**config.mk**
```make
export PLATFORM = asap7
export DESIGN_NAME = daq_arbiter
export DESIGN_NICKNAME = d
export VERILOG_FILES = /design/src/rtl/daq_pkg.sv /design/src/rtl/daq_arbiter_rr_pick.sv /design/src/rtl/daq_arbiter.sv
export SDC_FILE = /design/constraint.sdc
export NUM_CORES = 1
export LEC_CHECK = 0
export ABC_CLOCK_PERIOD_IN_PS = 1030
export BUFFER_PORTS_ARGS = -buffer_cell BUFx4_ASAP7_75t_R
export CAP_MARGIN = 20
export CORE_MARGIN = 1.2
export CORE_UTILIZATION = 53
export CORNER = TC
export CTS_CLUSTER_DIAMETER = 25
export DETAILED_ROUTE_END_ITERATION = 10
export PLACE_DENSITY = 0.88
export SETUP_SLACK_MARGIN = 30.0
export SLEW_MARGIN = 20
export SYNTH_ARGS = -nofsm -noshare
export SYNTH_HDL_FRONTEND = slang
export SYNTH_SLANG_ARGS = --single-unit
```
**constraint.sdc**
```tcl
# times in ps, capacitances in fF
create_clock -name clk -period 1030 [get_ports clk]
set_clock_uncertainty 10 [all_clocks]
set_input_delay 154.5 -clock clk [delete_from_list [all_inputs] [get_ports clk]]
set_output_delay 154.5 -clock clk [all_outputs]
set_load 3 [all_outputs]
```
**src/rtl/daq_pkg.sv**
```systemverilog
// Shared constants for the DAQ write-port arbiter: word width, header/revoke
// markers and FSM state encoding.
package daq_pkg;
    localparam int DAQ_WORD = 32;
    localparam logic [3:0]  HDR_NIBBLE  = 4'hA;
    localparam logic [15:0] REVOKE_MARK = 16'hdead;

    typedef logic [1:0] arb_state_t;
    localparam arb_state_t ST_IDLE   = 2'd0;
    localparam arb_state_t ST_GRANT  = 2'd1;
    localparam arb_state_t ST_REVOKE = 2'd2;
endpackage

```
**src/rtl/daq_arbiter_rr_pick.sv**
```systemverilog
// Combinational round-robin finder: first set bit of req at or after ptr+1,
// wrapping modulo NDAQ.
module rr_pick
    import daq_pkg::*;
#(
    parameter int NDAQ = 5
) (
    input  logic [NDAQ-1:0] req,
    input  logic [3:0]      ptr,
    output logic            found,
    output logic [3:0]      idx
);
    logic [4:0]      cand [NDAQ];
    logic [NDAQ-1:0] hit;

    // hit[gi] is set when the channel gi+1 positions after ptr is requesting
    generate
        for (genvar gi = 0; gi < NDAQ; gi++) begin : g_cand
            logic [4:0] raw;
            assign raw       = {1'b0, ptr} + 5'(gi + 1);
            assign cand[gi]  = (raw >= 5'(NDAQ)) ? raw - 5'(NDAQ) : raw;
            assign hit[gi]   = |(req & (NDAQ'(1) << cand[gi]));
        end
    endgenerate

    always_comb begin
        found = |hit;
        idx   = 4'd0;
        for (int k = NDAQ - 1; k >= 0; k--) begin
            if (hit[k]) idx = cand[k][3:0];
        end
    end
endmodule

```
**src/rtl/daq_arbiter.sv**
```systemverilog
// Round-robin arbiter sharing the DAQ packet-buffer write port between NDAQ
// producers, with space reservation, word limit and stuck-grant watchdog.
// Optional message header word enabled by defining DAQ_ARB_HEADER_EN.
module daq_arbiter
    import daq_pkg::*;
#(
    parameter int NDAQ      = 5,
    parameter int FIFO_BITS = 9,
    parameter int MAX_MSG   = 8,
    parameter int TIMEOUT   = 255
) (
    input  logic                     clk,
    input  logic                     rst,
    input  logic [DAQ_WORD*NDAQ-1:0] daq_data_in,
    input  logic [NDAQ-1:0]          daq_valid,
    input  logic [NDAQ-1:0]          daq_end,
    input  logic [NDAQ-1:0]          daq_req,
    output logic [NDAQ-1:0]          daq_grant,
    output logic [DAQ_WORD-1:0]      out_data,
    output logic                     out_valid,
    output logic                     out_end,
    input  logic [FIFO_BITS:0]       out_free,
    output logic [3:0]               chan,
    output logic [15:0]              timeout_cnt
);
    localparam int WCW = $clog2(MAX_MSG + 1);
`ifdef DAQ_ARB_HEADER_EN
    localparam int THRESH = MAX_MSG + 1;
`else
    localparam int THRESH = MAX_MSG;
`endif
    localparam logic [WCW-1:0] LAST_WORD  = WCW'(MAX_MSG - 1);
    localparam logic [7:0]     IDLE_LIMIT = 8'(TIMEOUT - 1);

    arb_state_t          state_reg;
    logic [NDAQ-1:0]     grant_reg;
    logic [3:0]          chan_reg;
    logic [3:0]          ptr_reg;
    logic [DAQ_WORD-1:0] out_data_reg;
    logic                out_valid_reg;
    logic                out_end_reg;
    logic [15:0]         timeout_cnt_reg;
    logic [7:0]          idle_reg;
    logic [WCW-1:0]      words_reg;
`ifdef DAQ_ARB_HEADER_EN
    logic [15:0]         seq_reg;
`endif

    logic                pick_found;
    logic [3:0]          pick_idx;
    logic                sel_valid;
    logic                sel_end;
    logic                space_ok;
    logic                at_limit;
    logic [DAQ_WORD-1:0] sel_data;
    logic [DAQ_WORD-1:0] data_masked [NDAQ];

    rr_pick #(.NDAQ(NDAQ)) u_pick (
        .req   (daq_req),
        .ptr   (ptr_reg),
        .found (pick_found),
        .idx   (pick_idx)
    );

    // The one-hot grant doubles as the input select, so other channels never leak through
    assign sel_valid = |(daq_valid & grant_reg);
    assign sel_end   = |(daq_end & grant_reg);
    assign space_ok  = out_free >= (FIFO_BITS + 1)'(THRESH);
    assign at_limit  = (words_reg == LAST_WORD);

    generate
        for (genvar gi = 0; gi < NDAQ; gi++) begin : g_sel
            assign data_masked[gi] = grant_reg[gi] ? daq_data_in[gi*DAQ_WORD +: DAQ_WORD] : '0;
        end
    endgenerate

    always_comb begin
        sel_data = '0;
        for (int k = 0; k < NDAQ; k++) sel_data = sel_data | data_masked[k];
    end

    always_ff @(posedge clk) begin
        if (rst) begin
            state_reg       <= ST_IDLE;
            grant_reg       <= '0;
            chan_reg        <= '0;
            ptr_reg         <= '0;
            out_data_reg    <= '0;
            out_valid_reg   <= 1'b0;
            out_end_reg     <= 1'b0;
            timeout_cnt_reg <= '0;
            idle_reg        <= '0;
            words_reg       <= '0;
`ifdef DAQ_ARB_HEADER_EN
            seq_reg         <= '0;
`endif
        end else begin
            out_valid_reg <= 1'b0;
            out_end_reg   <= 1'b0;
            case (state_reg)
                ST_IDLE: begin
                    if (pick_found && space_ok) begin
                        grant_reg <= NDAQ'(1) << pick_idx;
                        chan_reg  <= pick_idx;
                        idle_reg  <= '0;
                        words_reg <= '0;
                        state_reg <= ST_GRANT;
`ifdef DAQ_ARB_HEADER_EN
                        out_valid_reg <= 1'b1;
                        out_data_reg  <= {HDR_NIBBLE, pick_idx, 8'd0, seq_reg};
                        seq_reg       <= seq_reg + 16'd1;
`endif
                    end
                end
                ST_GRANT: begin
                    if (sel_valid) begin
                        out_valid_reg <= 1'b1;
                        out_data_reg  <= sel_data;
                        out_end_reg   <= sel_end || at_limit;
                        words_reg     <= words_reg + 1'b1;
                        idle_reg      <= '0;
                        if (sel_end || at_limit) begin
                            grant_reg <= '0;
                            ptr_reg   <= chan_reg;
                            state_reg <= ST_IDLE;
                        end
                    end else if (idle_reg == IDLE_LIMIT) begin
                        // Close a partially forwarded message so the packer is not left hanging
                        if (words_reg != '0) begin
                            out_valid_reg <= 1'b1;
                            out_end_reg   <= 1'b1;
                            out_data_reg  <= {REVOKE_MARK, 12'd0, chan_reg};
                        end
                        if (timeout_cnt_reg != 16'hffff) timeout_cnt_reg <= timeout_cnt_reg + 16'd1;
                        grant_reg <= '0;
                        ptr_reg   <= chan_reg;
                        state_reg <= ST_REVOKE;
                    end else begin
                        idle_reg <= idle_reg + 8'd1;
                    end
                end
                ST_REVOKE: state_reg <= ST_IDLE;
                default:   state_reg <= ST_IDLE;
            endcase
        end
    end

    assign daq_grant   = grant_reg;
    assign out_data    = out_data_reg;
    assign out_valid   = out_valid_reg;
    assign out_end     = out_end_reg;
    assign chan        = chan_reg;
    assign timeout_cnt = timeout_cnt_reg;
endmodule
```
**asap7_excerpts/config.mk**
```make
# From asap7/config.mk (excerpt)
# The design's config.mk overrides what is set with ?=.
export DONT_USE_CELLS          = *x1p*_ASAP7* *xp*_ASAP7*
export DONT_USE_CELLS          += SDF* ICG*
export MIN_ROUTING_LAYER       ?= M2
export MIN_CLK_ROUTING_LAYER   ?= M4
export MAX_ROUTING_LAYER       ?= M7
```
**asap7_excerpts/tech.lef**
```lef
# From asap7/lef/asap7_tech_1x_201209.lef (excerpt)
LAYER M1
  TYPE ROUTING ;
  DIRECTION VERTICAL ;
  PITCH 0.036 ;
  WIDTH 0.018 ;
END M1
LAYER M2
  TYPE ROUTING ;
  DIRECTION HORIZONTAL ;
  WIDTH 0.018 ;
  PITCH 0.045 0.036 ;
END M2
LAYER M3
  TYPE ROUTING ;
  DIRECTION VERTICAL ;
  PITCH 0.036 ;
  WIDTH 0.018 ;
END M3
LAYER M4
  TYPE ROUTING ;
  DIRECTION HORIZONTAL ;
  PITCH 0.048 ;
  WIDTH 0.024 ;
END M4
LAYER M5
  TYPE ROUTING ;
  DIRECTION VERTICAL ;
  PITCH 0.048 ;
  WIDTH 0.024 ;
END M5
LAYER M6
  TYPE ROUTING ;
  DIRECTION HORIZONTAL ;
  PITCH 0.064 ;
  WIDTH 0.032 ;
END M6
LAYER M7
  TYPE ROUTING ;
  DIRECTION VERTICAL ;
  PITCH 0.064 ;
  WIDTH 0.032 ;
  TYPE ROUTING ;
  DIRECTION VERTICAL ;
END M7
# From asap7/lef/asap7sc7p5t_28_R_1x_220121a.lef (excerpt)
SITE asap7sc7p5t
  CLASS CORE ;
  SIZE 0.054 BY 0.270 ;
END asap7sc7p5t
```
**asap7_excerpts/setRC.tcl**
```tcl
# From asap7/setRC.tcl (excerpt)
# kohm/um and fF/um, for estimates until the routed wires are extracted.
set_layer_rc -layer M2 -resistance 4.62311E-02 -capacitance 1.84542E-01
set_layer_rc -layer M3 -resistance 3.63251E-02 -capacitance 1.53955E-01
set_layer_rc -layer M4 -resistance 2.03083E-02 -capacitance 1.89434E-01
set_layer_rc -layer M5 -resistance 1.93005E-02 -capacitance 1.71593E-01
set_layer_rc -layer M6 -resistance 1.18619E-02 -capacitance 1.76146E-01
set_layer_rc -layer M7 -resistance 1.25311E-02 -capacitance 1.47030E-01
set_wire_rc -signal -resistance 3.23151E-02 -capacitance 1.73323E-01
set_wire_rc -clock -resistance 5.13971E-02 -capacitance 1.44549E-01
```
**asap7_excerpts/cells.lib**
```liberty
/* Excerpt of the cell library that the flow read, with its values unchanged. It holds, for a
   selection of cell families, the type with the most total area after synthesis of run 1. Some
   cells of the worst setup path after synthesis of run 1 are included. Some of that path's arcs
   have their delay table, in full. Where several tables fit an arc's edges, the slowest sets its
   delay; tables that set no delay on this path are left out. Further tables are examples, with
   their first few index points only. Units and nominal conditions, the same in each file, are given
   once. Everything else is left out. */
/* asap7/lib/NLDM/asap7sc7p5t_AO_RVT_TT_nldm_211120.lib.gz */
library (asap7sc7p5t_AO_RVT_TT_nldm_211120) {
  delay_model : table_lookup;
  capacitive_load_unit (1,ff);
  leakage_power_unit : "1pW";
  time_unit : "1ps";
  voltage_unit : "1V";
  nom_temperature : 25;
  nom_voltage : 0.7;
  operating_conditions (PVT_0P7V_25C) {
    process : 1;
    temperature : 25;
    voltage : 0.7;
  }
  lu_table_template (delay_template_7x7_x1) {
    variable_1 : input_net_transition;
    variable_2 : total_output_net_capacitance;
  }
  power_lut_template (power_template_7x7_x1) {
    variable_1 : input_transition_time;
    variable_2 : total_output_net_capacitance;
  }
  cell (AO221x1_ASAP7_75t_R) {
    area : 0.1458;
    leakage_power () {
      value : 116.07;
    }
    pin (Y) {
      direction : output;
      function : "(A1 * A2) + (B1 * B2) + (C)";
      internal_power () {
        related_pin : "C";
        when : "(!A1 * !A2 * !B1 * !B2)";
        rise_power (power_template_7x7_x1) {
          index_1 ("5, 10, 20");
          index_2 ("0.72, 1.44, 2.88");
          values ( \
            "0.0990244, 0.103006, 0.106744", \
            "0.0966452, 0.100456, 0.104457", \
            "0.0920174, 0.094723, 0.0977786" \
          );
        }
      }
    }
    pin (A1) {
      direction : input;
      capacitance : 0.47191;
    }
    pin (A2) {
      direction : input;
      capacitance : 0.437606;
    }
    pin (B1) {
      direction : input;
      capacitance : 0.517836;
    }
    pin (B2) {
      direction : input;
      capacitance : 0.484954;
    }
    pin (C) {
      direction : input;
      capacitance : 0.481658;
    }
  }
  cell (AO222x2_ASAP7_75t_R) {
    area : 0.17496;
    pin (Y) {
      direction : output;
      function : "(A1 * A2) + (B1 * B2) + (C1 * C2)";
      timing () {
        related_pin : "A2";
        timing_sense : positive_unate;
        timing_type : combinational;
        when : "(A1 * B1 * !B2 * C1 * !C2)";
        cell_fall (delay_template_7x7_x1) {
          index_1 ("5, 10, 20, 40, 80, 160, 320");
          index_2 ("1.44, 2.88, 5.76, 11.52, 23.04, 46.08, 92.16");
          values ( \
            "43.5542, 47.9791, 54.9645, 66.3732, 86.4877, 124.566, 199.664", \
            "44.8763, 49.3274, 56.2701, 67.697, 87.7923, 125.84, 200.963", \
            "47.1198, 51.5539, 58.5441, 69.9569, 90.0709, 128.135, 203.255", \
            "51.2084, 55.6502, 62.6166, 74.081, 94.1799, 132.246, 207.355", \
            "58.4308, 62.9845, 69.9543, 81.4059, 101.541, 139.56, 214.699", \
            "69.1701, 73.9195, 81.3045, 93.1059, 113.451, 151.648, 226.821", \
            "85.1005, 90.2561, 98.1256, 110.434, 131.27, 169.69, 244.923" \
          );
        }
      }
    }
    pin (A1) {
      direction : input;
      capacitance : 0.547959;
    }
    pin (A2) {
      direction : input;
      capacitance : 0.514666;
    }
    pin (B1) {
      direction : input;
      capacitance : 0.544398;
    }
    pin (B2) {
      direction : input;
      capacitance : 0.499046;
    }
    pin (C1) {
      direction : input;
      capacitance : 0.589144;
    }
    pin (C2) {
      direction : input;
      capacitance : 0.545787;
    }
  }
}
/* asap7/lib/NLDM/asap7sc7p5t_INVBUF_RVT_TT_nldm_220122.lib.gz */
library (asap7sc7p5t_INVBUF_RVT_TT_nldm_211120) {
  cell (BUFx2_ASAP7_75t_R) {
    area : 0.0729;
    leakage_power () {
      value : 136.426;
    }
    pin (Y) {
      direction : output;
      function : "A";
    }
    pin (A) {
      direction : input;
      capacitance : 0.534279;
    }
  }
  cell (INVx1_ASAP7_75t_R) {
    area : 0.04374;
    leakage_power () {
      value : 51.1588;
    }
    pin (Y) {
      direction : output;
      function : "!A";
    }
    pin (A) {
      direction : input;
      capacitance : 0.619928;
    }
  }
}
/* asap7/lib/NLDM/asap7sc7p5t_SEQ_RVT_TT_nldm_220123.lib */
library (asap7sc7p5t_SEQ_RVT_TT_nldm_220123) {
  power_lut_template (passive_power_template_7x1) {
    variable_1 : input_transition_time;
  }
  cell (DFFHQNx1_ASAP7_75t_R) {
    area : 0.2916;
    leakage_power () {
      value : 229.737;
    }
    pin (QN) {
      direction : output;
      function : "IQN";
    }
    pin (CLK) {
      direction : input;
      capacitance : 0.474736;
      internal_power () {
        when : "(!D * !QN)";
        fall_power (passive_power_template_7x1) {
          index_1 ("5, 10, 20");
          values ( \
            "0.573837, 0.570405, 0.564506" \
          );
        }
      }
    }
    pin (D) {
      direction : input;
      capacitance : 0.558822;
    }
    ff (IQN,IQNN) {
      clocked_on : "CLK";
      next_state : "!D";
    }
  }
}
/* asap7/lib/NLDM/asap7sc7p5t_SIMPLE_RVT_TT_nldm_211120.lib.gz */
library (asap7sc7p5t_SIMPLE_RVT_TT_nldm_211120) {
  lu_table_template (delay_template_7x7_x1) {
    variable_1 : input_net_transition;
    variable_2 : total_output_net_capacitance;
  }
  cell (AND2x2_ASAP7_75t_R) {
    area : 0.08748;
    leakage_power () {
      value : 149.786;
    }
    pin (Y) {
      direction : output;
      function : "(A * B)";
    }
    pin (A) {
      direction : input;
      capacitance : 0.483326;
    }
    pin (B) {
      direction : input;
      capacitance : 0.526322;
    }
  }
  cell (NOR2x1_ASAP7_75t_R) {
    area : 0.08748;
    pin (Y) {
      direction : output;
      function : "(!A * !B)";
      timing () {
        related_pin : "B";
        timing_sense : negative_unate;
        timing_type : combinational;
        cell_rise (delay_template_7x7_x1) {
          index_1 ("5, 10, 20, 40, 80, 160, 320");
          index_2 ("0.72, 1.44, 2.88, 5.76, 11.52, 23.04, 46.08");
          values ( \
            "8.21993, 11.1629, 16.8677, 28.0452, 50.4656, 95.2178, 184.709", \
            "9.71345, 12.7294, 18.3724, 29.6078, 52.0548, 96.8005, 186.4", \
            "12.2779, 15.8252, 21.623, 32.8967, 55.2697, 99.886, 189.438", \
            "15.6756, 20.4139, 27.8606, 39.4473, 61.8779, 106.531, 195.971", \
            "19.9003, 26.358, 36.3008, 51.8688, 75.5422, 120.47, 208.914", \
            "25.2662, 33.8815, 47.4124, 68.0857, 99.8104, 147.629, 237.408", \
            "31.9081, 43.0836, 61.2083, 89.1961, 132.093, 195.567, 292.277" \
          );
        }
      }
    }
    pin (A) {
      direction : input;
      capacitance : 1.00136;
    }
    pin (B) {
      direction : input;
      capacitance : 1.01718;
    }
  }
  cell (OR2x2_ASAP7_75t_R) {
    area : 0.08748;
    pin (Y) {
      direction : output;
      function : "(A) + (B)";
      timing () {
        related_pin : "A";
        timing_sense : positive_unate;
        timing_type : combinational;
        cell_fall (delay_template_7x7_x1) {
          index_1 ("5, 10, 20, 40, 80, 160, 320");
          index_2 ("1.44, 2.88, 5.76, 11.52, 23.04, 46.08, 92.16");
          values ( \
            "23.2918, 26.7255, 32.4017, 42.4112, 61.4513, 99.0137, 173.956", \
            "24.6665, 28.09, 33.7801, 43.8243, 62.8844, 100.444, 175.38", \
            "27.2694, 30.695, 36.3814, 46.4346, 65.4767, 103.042, 177.969", \
            "31.9169, 35.3714, 41.1203, 51.1075, 70.1353, 107.706, 182.579", \
            "38.7276, 42.3863, 48.3044, 58.5858, 77.6791, 115.239, 190.132", \
            "48.0485, 51.9842, 58.2556, 68.774, 88.0652, 125.72, 200.74", \
            "60.8858, 65.2665, 72.0401, 82.9915, 102.564, 140.017, 214.952" \
          );
        }
      }
    }
    pin (A) {
      direction : input;
      capacitance : 0.506717;
    }
    pin (B) {
      direction : input;
      capacitance : 0.520764;
    }
  }
}
```
Cells and area after synthesis of run 1, for the excerpt's cell types

Instances and area:

| library cell                  | count | total area (um^2) |
|---|---|---|
| DFFHQNx1                      | 75    | 21.870 |
| AO221x1                       | 46    | 6.707 |
| AO222x2                       | 34    | 5.949 |
| AND2x2                        | 55    | 4.811 |
| INVx1                         | 104   | 4.549 |
| BUFx2                         | 41    | 2.989 |
| NOR2x1                        | 11    | 0.962 |
| OR2x2                         | 10    | 0.875 |
| types not in the excerpt (25) | 201   | 21.841 |
| all cells                     | 577   | 70.553 |

Slew, load and delay along the worst setup path after synthesis of run 1

OpenSTA, ideal clock, no wires.

Path type: input-to-reg
Input arrival: 154.5 ps

Arcs:

| library cell | arc     | edge in and out | input transition (ps) | fanout | output load (fF) | arc delay (ps) |
|---|---|---|---|---|---|---|
| AO222x2      | A2 -> Y | fall -> fall    | 0.0                   | 6      | 3.72             | 48.7 |
| OR4x1        | C -> Y  | fall -> fall    | 23.8                  | 6      | 3.09             | 51.3 |
| OR2x2        | A -> Y  | fall -> fall    | 30.2                  | 2      | 1.56             | 29.9 |
| OR4x1        | D -> Y  | fall -> fall    | 11.9                  | 3      | 2.39             | 46.5 |
| NOR2x1       | B -> Y  | fall -> rise    | 25.7                  | 2      | 1.47             | 17.2 |
| AND2x2       | B -> Y  | rise -> rise    | 21.3                  | 1      | 0.52             | 22.1 |
| OA211x2      | A2 -> Y | rise -> rise    | 8.6                   | 1      | 0.56             | 24.0 |

Data arrival time: 394.2 ps
Required time: 999.8 ps
Path slack: 605.6 ps

==> results of run 1 <==
==> routing by layer <==
| layer | vias to the layer above | GRT usage, % |
|---|---|---|
| M1 | 2569 | - |
| M2 | 3465 | 26.83 |
| M3 | 724 | 26.44 |
| M4 | 179 | 5.089 |
| M5 | 0 | 6.368 |
| M6 | 0 | 0 |
| M7 | - | 0 |
==> cells in the final DEF, fill, tap and decap left out, drive strengths merged <==
cell type,count
AOI21,11
INV,106
AO221,46
AND2,56
OAI21,5
AO32,23
TIELO,1
XNOR2,8
AO22,5
AOI22,2
NAND3,1
NAND2,16
NOR2,11
OR2,10
AND4,5
AO31,2
OAI22,1
AO222,34
BUF,261
OA22,1
OA211,12
OR5,3
DFFHQN,75
OR4,13
AOI221,3
AND3,24
OR3,21
AOI211,3
AO211,1
OA21,17
AO21,21
==> final cells by class <==
cell class	instances	area, µm²
clock buffers	14	1.779
clock inverters	2	0.1750
fillers	659	32.82
inverters	104	4.549
multi-input cells	355	41.01
flip-flops and latches	75	21.87
well taps	84	2.449
tie cells	1	0.04374
repair buffers	247	25.12
==> power breakdown <==
| group | internal (mW) | switching, mW | leakage [nW] |
|---|---|---|---|
| registers | 0.112 | 0.0114 | 16.5 |
| clock network | 0.0332 | 0.0299 | 2.51 |
| logic | 0.139 | 0.140 | 79.2 |
| total | 0.285 | 0.182 | 98.2 |
==> cells by family (layout without fill, tap and decap cells) <==
family                 after synthesis  in the layout
buffers and inverters              146            367
other                                1              1
AND/OR/NAND/NOR                    160            160
XOR/XNOR                             8              8
AO/OA/AOI/OAI                      187            187
flip-flops                          75             75
==> worst max-delay path, cell delays in order, from the launching register on <==
cell and delay (ps):
DFFHQNx1 106, INVx1 59, AND2x2 38, AO22x1 32, NOR2x1 37, AND3x1 41
AO21x1 46, AO32x1 39, AND2x2 21
==> final timing paths <==
kind         slack (ps)     endpoint  cells after the start   startpoint
max reg2reg         588  idle_reg[2]                      8   ptr_reg[0]
max                 588  idle_reg[2]                      8   ptr_reg[0]
min reg2reg          49  idle_reg[6]                      1  idle_reg[6]
min                  49  idle_reg[6]                      1  idle_reg[6]
==> metrics by stage <==
| stage | cell area (µm²) | utilization (%) | cells |
|---|---|---|---|
| 2_1_floorplan | 70.55 | - | 577 |
| 3_3_place_gp | 95.05 | 73.21 | 866 |
| 3_5_place_dp | 95.05 | 73.21 | 866 |
| 4_1_cts | 97.00 | 74.72 | 882 |
| 5_1_grt | 97.00 | 74.72 | 882 |
| 6_report | 97.00 | 74.72 | 882 |
==> key figures, run 1 <==
Status
  • Status: finished clean

Clocking
  • H-tree depth: 3
  • Post-CTS Resized: 0
  • TritonCTS Sinks: 75
  • CTS Root Cell: BUFx4
  • Cts hold-fix bufs: 0
  • Worst-path clk slew: 23 ps
  • Post-CTS Setup Bufs: 0
  • CTS Buf Count: 9
  • Skew-Pair Late Insertion Delay: 63 ps
  • CTS tree: done
  • Clk buf depth: 2

STA
  • Rel. slew slack: 41.05%
  • Actual slew at the worst max-slew pin: 188.6 ps
  • Fin crit share: 42.90%
  • TNS Setup: 0 ps
  • Final hold slack: 49.48 ps
  • Period minus WS final: 441.9 ps
  • Max-slew violations: 0
  • FMAX: 2.263 GHz
  • Final worst slack: 588.1 ps
  • Final-report setup violation count: 0
  • Final hold violations: 0
  • RSZ-0062 raised after global routing: false

Routing
  • M3 wire length: 1008 µm
  • DRC Markers: 0
  • Wire length on M2: 641 µm
  • Routed vias: 6,937
  • M4 Wirelength: 339 µm
  • Vias per inst: 7.865
  • Drt wl/cell: 2.476 µm
  • Post-Route WL: 2184 µm
  • DRT Pass-1 Iters: 4
  • Starting DRT DRC Count: 222
  • DR top layer: M5
  • DRT antenna net count: 0

Floorplan
  • Chip width: 13.94 µm
  • DIE AREA: 194.2 µm²
  • Die height: 13.94 µm
  • Initial core utilization: 54.35%
  • Core box area: 129.8 µm²
  • # IOs: 246
  • Row cnt: 42

Yosys
  • Post-synthesis compound-gate area fraction: 35.79%
  • Post-synthesis sequential area ratio: 31.00%
  • Post-synthesis adder-cell area fraction: 0%
  • Post-synthesis cell count: 577
  • XOR/XNOR Fraction of Synth Area: 1.819%
  • Leading area contributor after synthesis: DFFHQNx1
  • Simple-gate share of the synthesized area: 20.52%
  • Net Count, Synth: 764
  • Synth top cells by count: INVx1 (104), DFFHQNx1 (75), AND2x2 (55), AO221x1 (46), BUFx2 (41)
  • Syn avg cell area: 0.1223 µm²
  • Yosys reg bits: 75
  • Fraction of registers with async set/reset: 0%
  • Most used DFF post-synth: DFFHQNx1
  • Post-synthesis cell area: 70.55 µm²
  • Area contributors post-synth: DFFHQNx1 (31%), AO221x1 (9.5%), AO222x2 (8.4%), AND2x2 (6.8%), INVx1 (6.4%)
  • Top-area cell type share of the netlist area: 31.00%
  • Yosys cell types: 33
  • Largest family of logic cells by synthesized area: compound AO/OA/AOI/OAI gates
  • Most common cell in the netlist: INVx1
  • Synth warn: 1

Placement
  • GP Congestion: 0.5895
  • Number of I/O port buffers: 241
  • Post-Place Worst Slack: 538.2 ps
  • Dpl hpwl: 1741 µm

GRT
  • Largest net degree at the start of global routing: 36
  • First-pass GRT wire length: 3306 µm
  • GRT Util Overall: 13.23%
  • GR Overflow Total: 0
  • Number of global-route vias before repair: 6,468

Critical path
  • Crit path kind: reg -> reg
  • Worst setup EP type: flip-flop
  • Data required, critical path: 1073 ps
  • Kind of start point of the critical path: flip-flop
  • Critical-path maximum fanout: 16
  • Worst EP arrival: 485 ps

Finish
  • Share of cells above drive strength 1: 50.63%
  • Area Overhead vs Synth: 37.49%
  • Antenna cells: 0
  • Nets@finish: 980
  • Largest register FFs: 32

Flow run
  • Max_cap viols: 0

Min path
  • Worst min-delay path class: reg -> reg

Pwr
  • Max VDD drop: 1.869 mV
  • Pwr/cell area: 4806 nW/µm²
  • Pwr Total: 466.2 µW
  • Leakage: 98.24 nW
No activity file was read; power rests on OpenSTA's default activity.
==> inputs of run 2 (changes only) <==
- ABC_CLOCK_PERIOD_IN_PS: 1030 -> 400
- CORE_UTILIZATION: 53 -> 45
- PLACE_DENSITY: 0.88 -> 0.79
- clock period: 1030 -> 400 ps (I/O delays scaled with it)
==> run 2 against run 1 <==
Total power rose to 2.6 times the previous value. Die area up 15%. Worst hold slack worse by 26 ps. Register-to-register slack worse by 560 ps. Flip-flop and latch count unchanged. Largest power group unchanged.
==> key figures, run 2 (same netlist as run 1, synthesis figures left out) <==
STA
  • Final-report setup violation count: 0 (unchanged)
  • Period minus WS final: 369.6 ps (was 441.9 ps)
  • TNS Setup: 0 ps (unchanged)
  • Max-slew violations: 0 (unchanged)
  • Rel. slew slack: 70.50% (was 41.05%)
  • Actual slew at the worst max-slew pin: 94.41 ps (was 188.6 ps)
  • RSZ-0062 raised after global routing: true (was false)
  • Final hold violations: 0 (unchanged)
  • FMAX: 2.705 GHz (was 2.263 GHz)
  • Fin crit share: 92.41% (was 42.90%)

Finish
  • Most common cell after layout, fill and taps aside: BUFx4 (unchanged)
  • Finished Cell Area: 100.1 µm² (was 97.00 µm²)
  • Nets@finish: 1,009 (was 980)
  • Largest register FFs: 32 (unchanged)
  • Share of cells above drive strength 1: 53.39% (was 50.63%)
  • Most frequent cells in the layout: BUFx4 (250), INVx1 (100), DFFHQNx1 (73), AND2x2 (52), AO221x1 (46) (was BUFx4 (250), INVx1 (104), DFFHQNx1 (75), AND2x2 (55), AO221x1 (46))
  • Antenna cells: 0 (unchanged)
  • Layout Cells excl Fill: 916 (was 882)
  • Area Overhead vs Synth: 41.85% (was 37.49%)

Pwr
  • Sw frac: 39.64% (was 38.95%)
  • Pwr Total: 1.222 mW (was 466.2 µW)
  • Sequential power share: 25.7% (was 26.6%)
  • Max VDD drop: 4.078 mV (was 1.869 mV)
  • Leakage: 104.8 nW (was 98.24 nW)
  • Comb power frac: 62.7% (was 59.9%)
  • NetSw: 484.4 µW (was 181.6 µW)
  • Internal: 737.4 µW (was 284.5 µW)
  • Clk pwr share: 11.6% (was 13.5%)
  • Pwr/cell area: 12,210 nW/µm² (was 4806 nW/µm²)

Critical path
  • Reg2reg end: timeout_cnt[11] (was idle_reg[2])
  • Max stage delay on crit path: 62 ps (was 106 ps)
  • Kind of start point of the critical path: flip-flop (unchanged)
  • Crit path kind: reg -> reg (unchanged)
  • Worst setup EP type: flip-flop (unchanged)
  • R2R depth: 8 (unchanged)
  • Critical-path maximum fanout: 5 (was 16)
  • Worst R2R Setup Slack: 30 ps (was 588 ps)
  • Slowest cell on crit path: DFFHQNx1 (unchanged)
  • Top cell by count, worst path: OR4x1 (was AND2x2)
  • Data required, critical path: 443 ps (was 1073 ps)
  • Critical path, cell by cell: OR4x1, OR5x1, OR4x1, OR2x2, OR4x1, NOR2x1, AND2x2, OA211x2 (was INVx1, AND2x2, AO22x1, NOR2x1, AND3x1, AO21x1, AO32x1, AND2x2)
  • Worst EP arrival: 413 ps (was 485 ps)
  • R2R Path Start: idle_reg[4] (was ptr_reg[0])

Routing
  • DRT Pass-1 Iters: 6 (was 4)
  • Drt wl/cell: 2.412 µm (was 2.476 µm)
  • Wire length on M2: 684 µm (was 641 µm)
  • Post-Route WL: 2209 µm (was 2184 µm)
  • M4 Wirelength: 293 µm (was 339 µm)
  • DRC Markers: 0 (unchanged)
  • DRT antenna net count: 0 (unchanged)
  • Routed vias: 6,869 (was 6,937)
  • Starting DRT DRC Count: 188 (was 222)
  • Vias per inst: 7.499 (was 7.865)
  • M3 wire length: 1027 µm (was 1008 µm)

Clocking
  • Worst-path clk slew: 26 ps (was 23 ps)
  • H-tree depth: 3 (unchanged)
  • Clk buf depth: 2 (unchanged)
  • Skew-Pair Late Insertion Delay: 65 ps (was 63 ps)
  • Cts hold-fix bufs: 0 (unchanged)
  • TritonCTS Sinks: 75 (unchanged)
  • CTS Buf Count: 9 (unchanged)
  • CTS tree: done (unchanged)
  • CTS Root Cell: BUFx4 (unchanged)

Placement
  • DP Area: 96.33 µm² (was 95.05 µm²)
  • DP Cell Count: 884 (was 866)
  • Dpl hpwl: 1748 µm (was 1741 µm)
  • GP Congestion: 0.6199 (was 0.5895)
  • Number of I/O port buffers: 241 (unchanged)

Flow run
  • Max_cap viols: 0 (unchanged)

Floorplan
  • DIE AREA: 222.6 µm² (was 194.2 µm²)
  • Row cnt: 45 (was 42)
  • Chip width: 14.92 µm (was 13.94 µm)
  • Core box area: 151.6 µm² (was 129.8 µm²)
  • Die height: 14.92 µm (was 13.94 µm)
  • # IOs: 246 (unchanged)
  • Initial core utilization: 46.55% (was 54.35%)

Min path
  • Worst min-delay path class: in -> reg (was reg -> reg)
  • Hold_sp: rst (was idle_reg[6])
  • Hold endpoint: daq_grant[3] (was idle_reg[6])
  • Hold path cells: 2 (was 1)

Status
  • Status: finished clean (unchanged)

GRT
  • Largest net degree at the start of global routing: 36 (unchanged)
  • GR Overflow Total: 0 (unchanged)
  • First-pass GRT wire length: 3339 µm (was 3306 µm)
  • GRT Util Overall: 11.61% (was 13.23%)
  • Number of global-route vias before repair: 6,365 (was 6,468)
run 2: through the flow:
| stage | worst slack, ps | hold WS [ps] | util, % |
|---|---|---|---|
| finish | 30.38 | 23.59 | 66.03 |
| global route | 20.14 | 19.39 | 66.03 |
| CTS | 30.01 | 18.90 | 65.10 |
| detailed placement | 14.35 | 46.15 | 63.56 |
| global placement | 17.82 | 45.16 | 63.56 |
| floorplan | 30.84 | 43.59 | - |
run 2: final cells by class:
type	instances	area, µm²
timing repair buffer	275	27.89
clock inverter	5	0.4520
tap	90	2.624
sequential	75	21.90
fill	808	51.48
clock buffer	10	1.123
inverter	104	4.666
tie	1	0.04374
multi-input combinational	356	41.38
run 2: worst max-delay path by stage:
| stage | startpoint | end | slack [ps] |
|---|---|---|---|
| after floorplan | idle_reg[3] | timeout_cnt[11] | 31 |
| after global placement | ptr_reg[1] | idle_reg[2] | 18 |
| after detailed placement | ptr_reg[1] | idle_reg[2] | 14 |
| after CTS | idle_reg[4] | timeout_cnt[11] | 30 |
| after global routing | idle_reg[4] | timeout_cnt[11] | 20 |
| final | idle_reg[4] | timeout_cnt[11] | 30 |
run 2: critical path, delay by kind of cell (launching register included):
kind | cells | cell delay [ps]
AND/OR/NAND/NOR | 7 | 260
flip-flops | 1 | 62
AO/OA/AOI/OAI | 1 | 25
run 2: repair_timing:
action	in CTS	in global routing
endpoints found under the setup margin	14	8
gates cloned	0	1
setup buffers	7	9
gates resized for setup	7	15
pin swaps	3	15
run 2: power by group through the flow:
stage	sequential (mW)	combinational [mW]	clock, mW
finish	0.314	0.766	0.142
CTS	0.312	0.749	0.143
floorplan	0.316	0.581	0
detailed placement	0.322	0.738	0
global route	0.316	0.796	0.150
global placement	0.321	0.731	0
run 2: per-layer routing:
metal	track usage [%]	part of all wire, %	vias up
M7	0	0	-
M6	0	0.091	2
M5	6.318	9.1	6
M4	3.862	13	177
M3	22.92	46	619
M2	23.66	31	3437
M1	-	-	2628
==> inputs of run 3 (changes only) <==
- ABC_CLOCK_PERIOD_IN_PS: 400 -> 300
- clock period: 400 -> 300 ps (I/O delays scaled with it)
==> run 3 against run 2 <==
Routed wire length increased by 11%. Sequential share of layout area decreased by 2.3 points. Count of clock-buffer cells in the layout increased by 6. First-iteration DRC count increased by 41%. The run now ends with setup timing unresolved. Setup slack got worse by 96 ps. Register-to-register slack got worse by 96 ps.
==> key figures, run 3 (same netlist as run 1, synthesis figures left out) <==
Status
  • Status: complete, but fails checks (was finished clean)
  • Failing checks: setup timing

Routing
  • Drt wl/cell: 2.444 µm (was 2.412 µm)
  • Routed vias: 7,546 (was 6,869)
  • Vias per inst: 7.494 (was 7.499)
  • DRC Markers: 0 (unchanged)
  • DRT antenna net count: 0 (unchanged)
  • Post-Route WL: 2461 µm (was 2209 µm)
  • Starting DRT DRC Count: 266 (was 188)
  • DRT Pass-1 Iters: 4 (was 6)

Finish
  • Nets@finish: 1,099 (was 1,009)
  • Most frequent cells in the layout: BUFx4 (250), INVx1 (98), BUFx3 (95), DFFHQNx1 (75), AND2x2 (50) (was BUFx4 (250), INVx1 (100), DFFHQNx1 (73), AND2x2 (52), AO221x1 (46))
  • Layout Utilization: 73.55% (was 66.03%)
  • Largest register FFs: 32 (unchanged)
  • Finished Cell Area: 111.5 µm² (was 100.1 µm²)
  • Layout Cells excl Fill: 1,007 (was 916)
  • Area Overhead vs Synth: 57.99% (was 41.85%)
  • Most common cell after layout, fill and taps aside: BUFx4 (unchanged)
  • Share of cells above drive strength 1: 58.78% (was 53.39%)
  • Antenna cells: 0 (unchanged)

Clocking
  • TritonCTS Sinks: 75 (unchanged)
  • Cts hold-fix bufs: 0 (unchanged)
  • Clk buf depth: 2 (unchanged)
  • Skew-Pair Late Insertion Delay: 64 ps (was 65 ps)
  • Worst-path clk slew: 24 ps (was 26 ps)
  • CTS Root Cell: BUFx4 (unchanged)
  • H-tree depth: 3 (unchanged)
  • CTS Buf Count: 9 (unchanged)
  • CTS tree: done (unchanged)

STA
  • Actual slew at the worst max-slew pin: 100.7 ps (was 94.41 ps)
  • Final-report setup violation count: 71 (was 0)
  • Final hold violations: 0 (unchanged)
  • Final worst slack: -65.31 ps (was 30.38 ps)
  • Rel. slew slack: 68.53% (was 70.50%)
  • Max-slew violations: 0 (unchanged)
  • RSZ-0062 raised after global routing: true (unchanged)
  • Period minus WS final: 365.3 ps (was 369.6 ps)
  • FMAX: 2.737 GHz (was 2.705 GHz)
  • Fin crit share: 121.8% (was 92.41%)
  • TNS Setup: -2359 ps (was 0 ps)
  • Final hold slack: 27.43 ps (was 23.59 ps)

Floorplan
  • # IOs: 246 (unchanged)
  • DIE AREA: 222.6 µm² (unchanged)
  • Die height: 14.92 µm (unchanged)
  • Core box area: 151.6 µm² (unchanged)
  • Initial core utilization: 46.55% (unchanged)
  • Row cnt: 45 (unchanged)
  • Chip width: 14.92 µm (unchanged)

Critical path
  • R2R Path Start: ptr_reg[2] (was idle_reg[4])
  • Crit path kind: reg -> reg (unchanged)
  • Kind of start point of the critical path: flip-flop (unchanged)
  • Worst EP arrival: 406 ps (was 413 ps)
  • Worst setup EP type: flip-flop (unchanged)
  • Worst R2R Setup Slack: -65 ps (was 30 ps)
  • Reg2reg end: daq_grant[2] (was timeout_cnt[11])
  • Crit. Startpoint: ptr_reg[2] (was idle_reg[4])
  • Worst Setup EP: daq_grant[2] (was timeout_cnt[11])
  • Critical-path maximum fanout: 7 (was 5)
  • R2R depth: 9 (was 8)
  • Data required, critical path: 341 ps (was 443 ps)

Placement
  • Number of I/O port buffers: 241 (unchanged)
  • Dpl hpwl: 1953 µm (was 1748 µm)
  • GP Congestion: 0.6423 (was 0.6199)
  • Post-Place Worst Slack: -64.26 ps (was 14.35 ps)
  • DP Area: 104.1 µm² (was 96.33 µm²)
  • DP Cell Count: 964 (was 884)

GRT
  • First-pass GRT wire length: 3641 µm (was 3339 µm)
  • GR Overflow Total: 0 (unchanged)
  • Number of global-route vias before repair: 7,099 (was 6,365)
  • GRT Util Overall: 12.75% (was 11.61%)
  • Largest net degree at the start of global routing: 35 (was 36)

Min path
  • Worst min-delay path class: in -> reg (unchanged)

Pwr
  • Pwr/cell area: 17,590 nW/µm² (was 12,210 nW/µm²)
  • Leakage: 127.9 nW (was 104.8 nW)
  • Pwr Total: 1.960 mW (was 1.222 mW)
  • Max VDD drop: 6.954 mV (was 4.078 mV)

Flow run
  • Max_cap viols: 0 (unchanged)
[run 3: changes by cell type in the layout (fill, tap and decap cells not counted), moves of 3 or more]
cell	before	now
NAND2x2	0	3
BUFx10	1	4
NAND2x1	16	13
INVx3	4	0
INVx2	2	6
BUFx6f	2	19
BUFx3	30	95
BUFx12f	1	6
[run 3: worst min path at each step]
| stage | start | end | slack (ps) | cells past startpoint |
|---|---|---|---|---|
| detailed placement | chan[1] | chan[1] | 57 | 2 |
| global placement | chan[1] | chan[1] | 56 | 2 |
| floorplan | idle_reg[6] | idle_reg[6] | 44 | 1 |
| CTS | rst | words_reg[2] | 24 | 3 |
| finish | rst | daq_grant[3] | 27 | 3 |
| global route | rst | words_reg[2] | 26 | 3 |
[run 3: area by class of cell]
class | count | area (µm²)
tap | 90 | 2.624
sequential | 75 | 21.87
timing repair buffer | 364 | 37.78
inverter | 104 | 4.636
fill | 776 | 40.10
clock buffer | 16 | 2.508
tie | 1 | 0.04374
multi-input combinational | 357 | 42.01
[run 3: worst max-delay path, stage by stage (launching register included)]
cell      delay (ps)
DFFHQNx1          68
BUFx6f            31
AND2x4            22
AO32x1            32
AO221x1           35
OR4x1             48
AO21x1            26
OA22x2            33
OR3x1             33
AOI21x1           13
[run 3: per-layer routing]
metal | track usage (%) | vias to the layer above | wire length, µm
M2 | 23.36 | 3880 | 733
M7 | 0 | - | 0
M6 | 0 | 0 | 0
M1 | - | 2812 | -
M5 | 7.083 | 0 | 231
M3 | 25.72 | 663 | 1154
M4 | 6.309 | 191 | 341
[run 3: report_power, final]
| part | internal (mW) | switching [mW] |
|---|---|---|
| Clock | 0.163 | 0.104 |
| Combinational | 0.705 | 0.576 |
| Sequential | 0.386 | 0.0257 |
[run 3: repair_timing]
item / 4_1_cts / 5_1_grt
gates resized for setup: 38 / 20
gates cloned: 4 / 5
setup buffers: 6 / 12
pin swaps: 27 / 15
setup endpoints to repair: 79 / 79
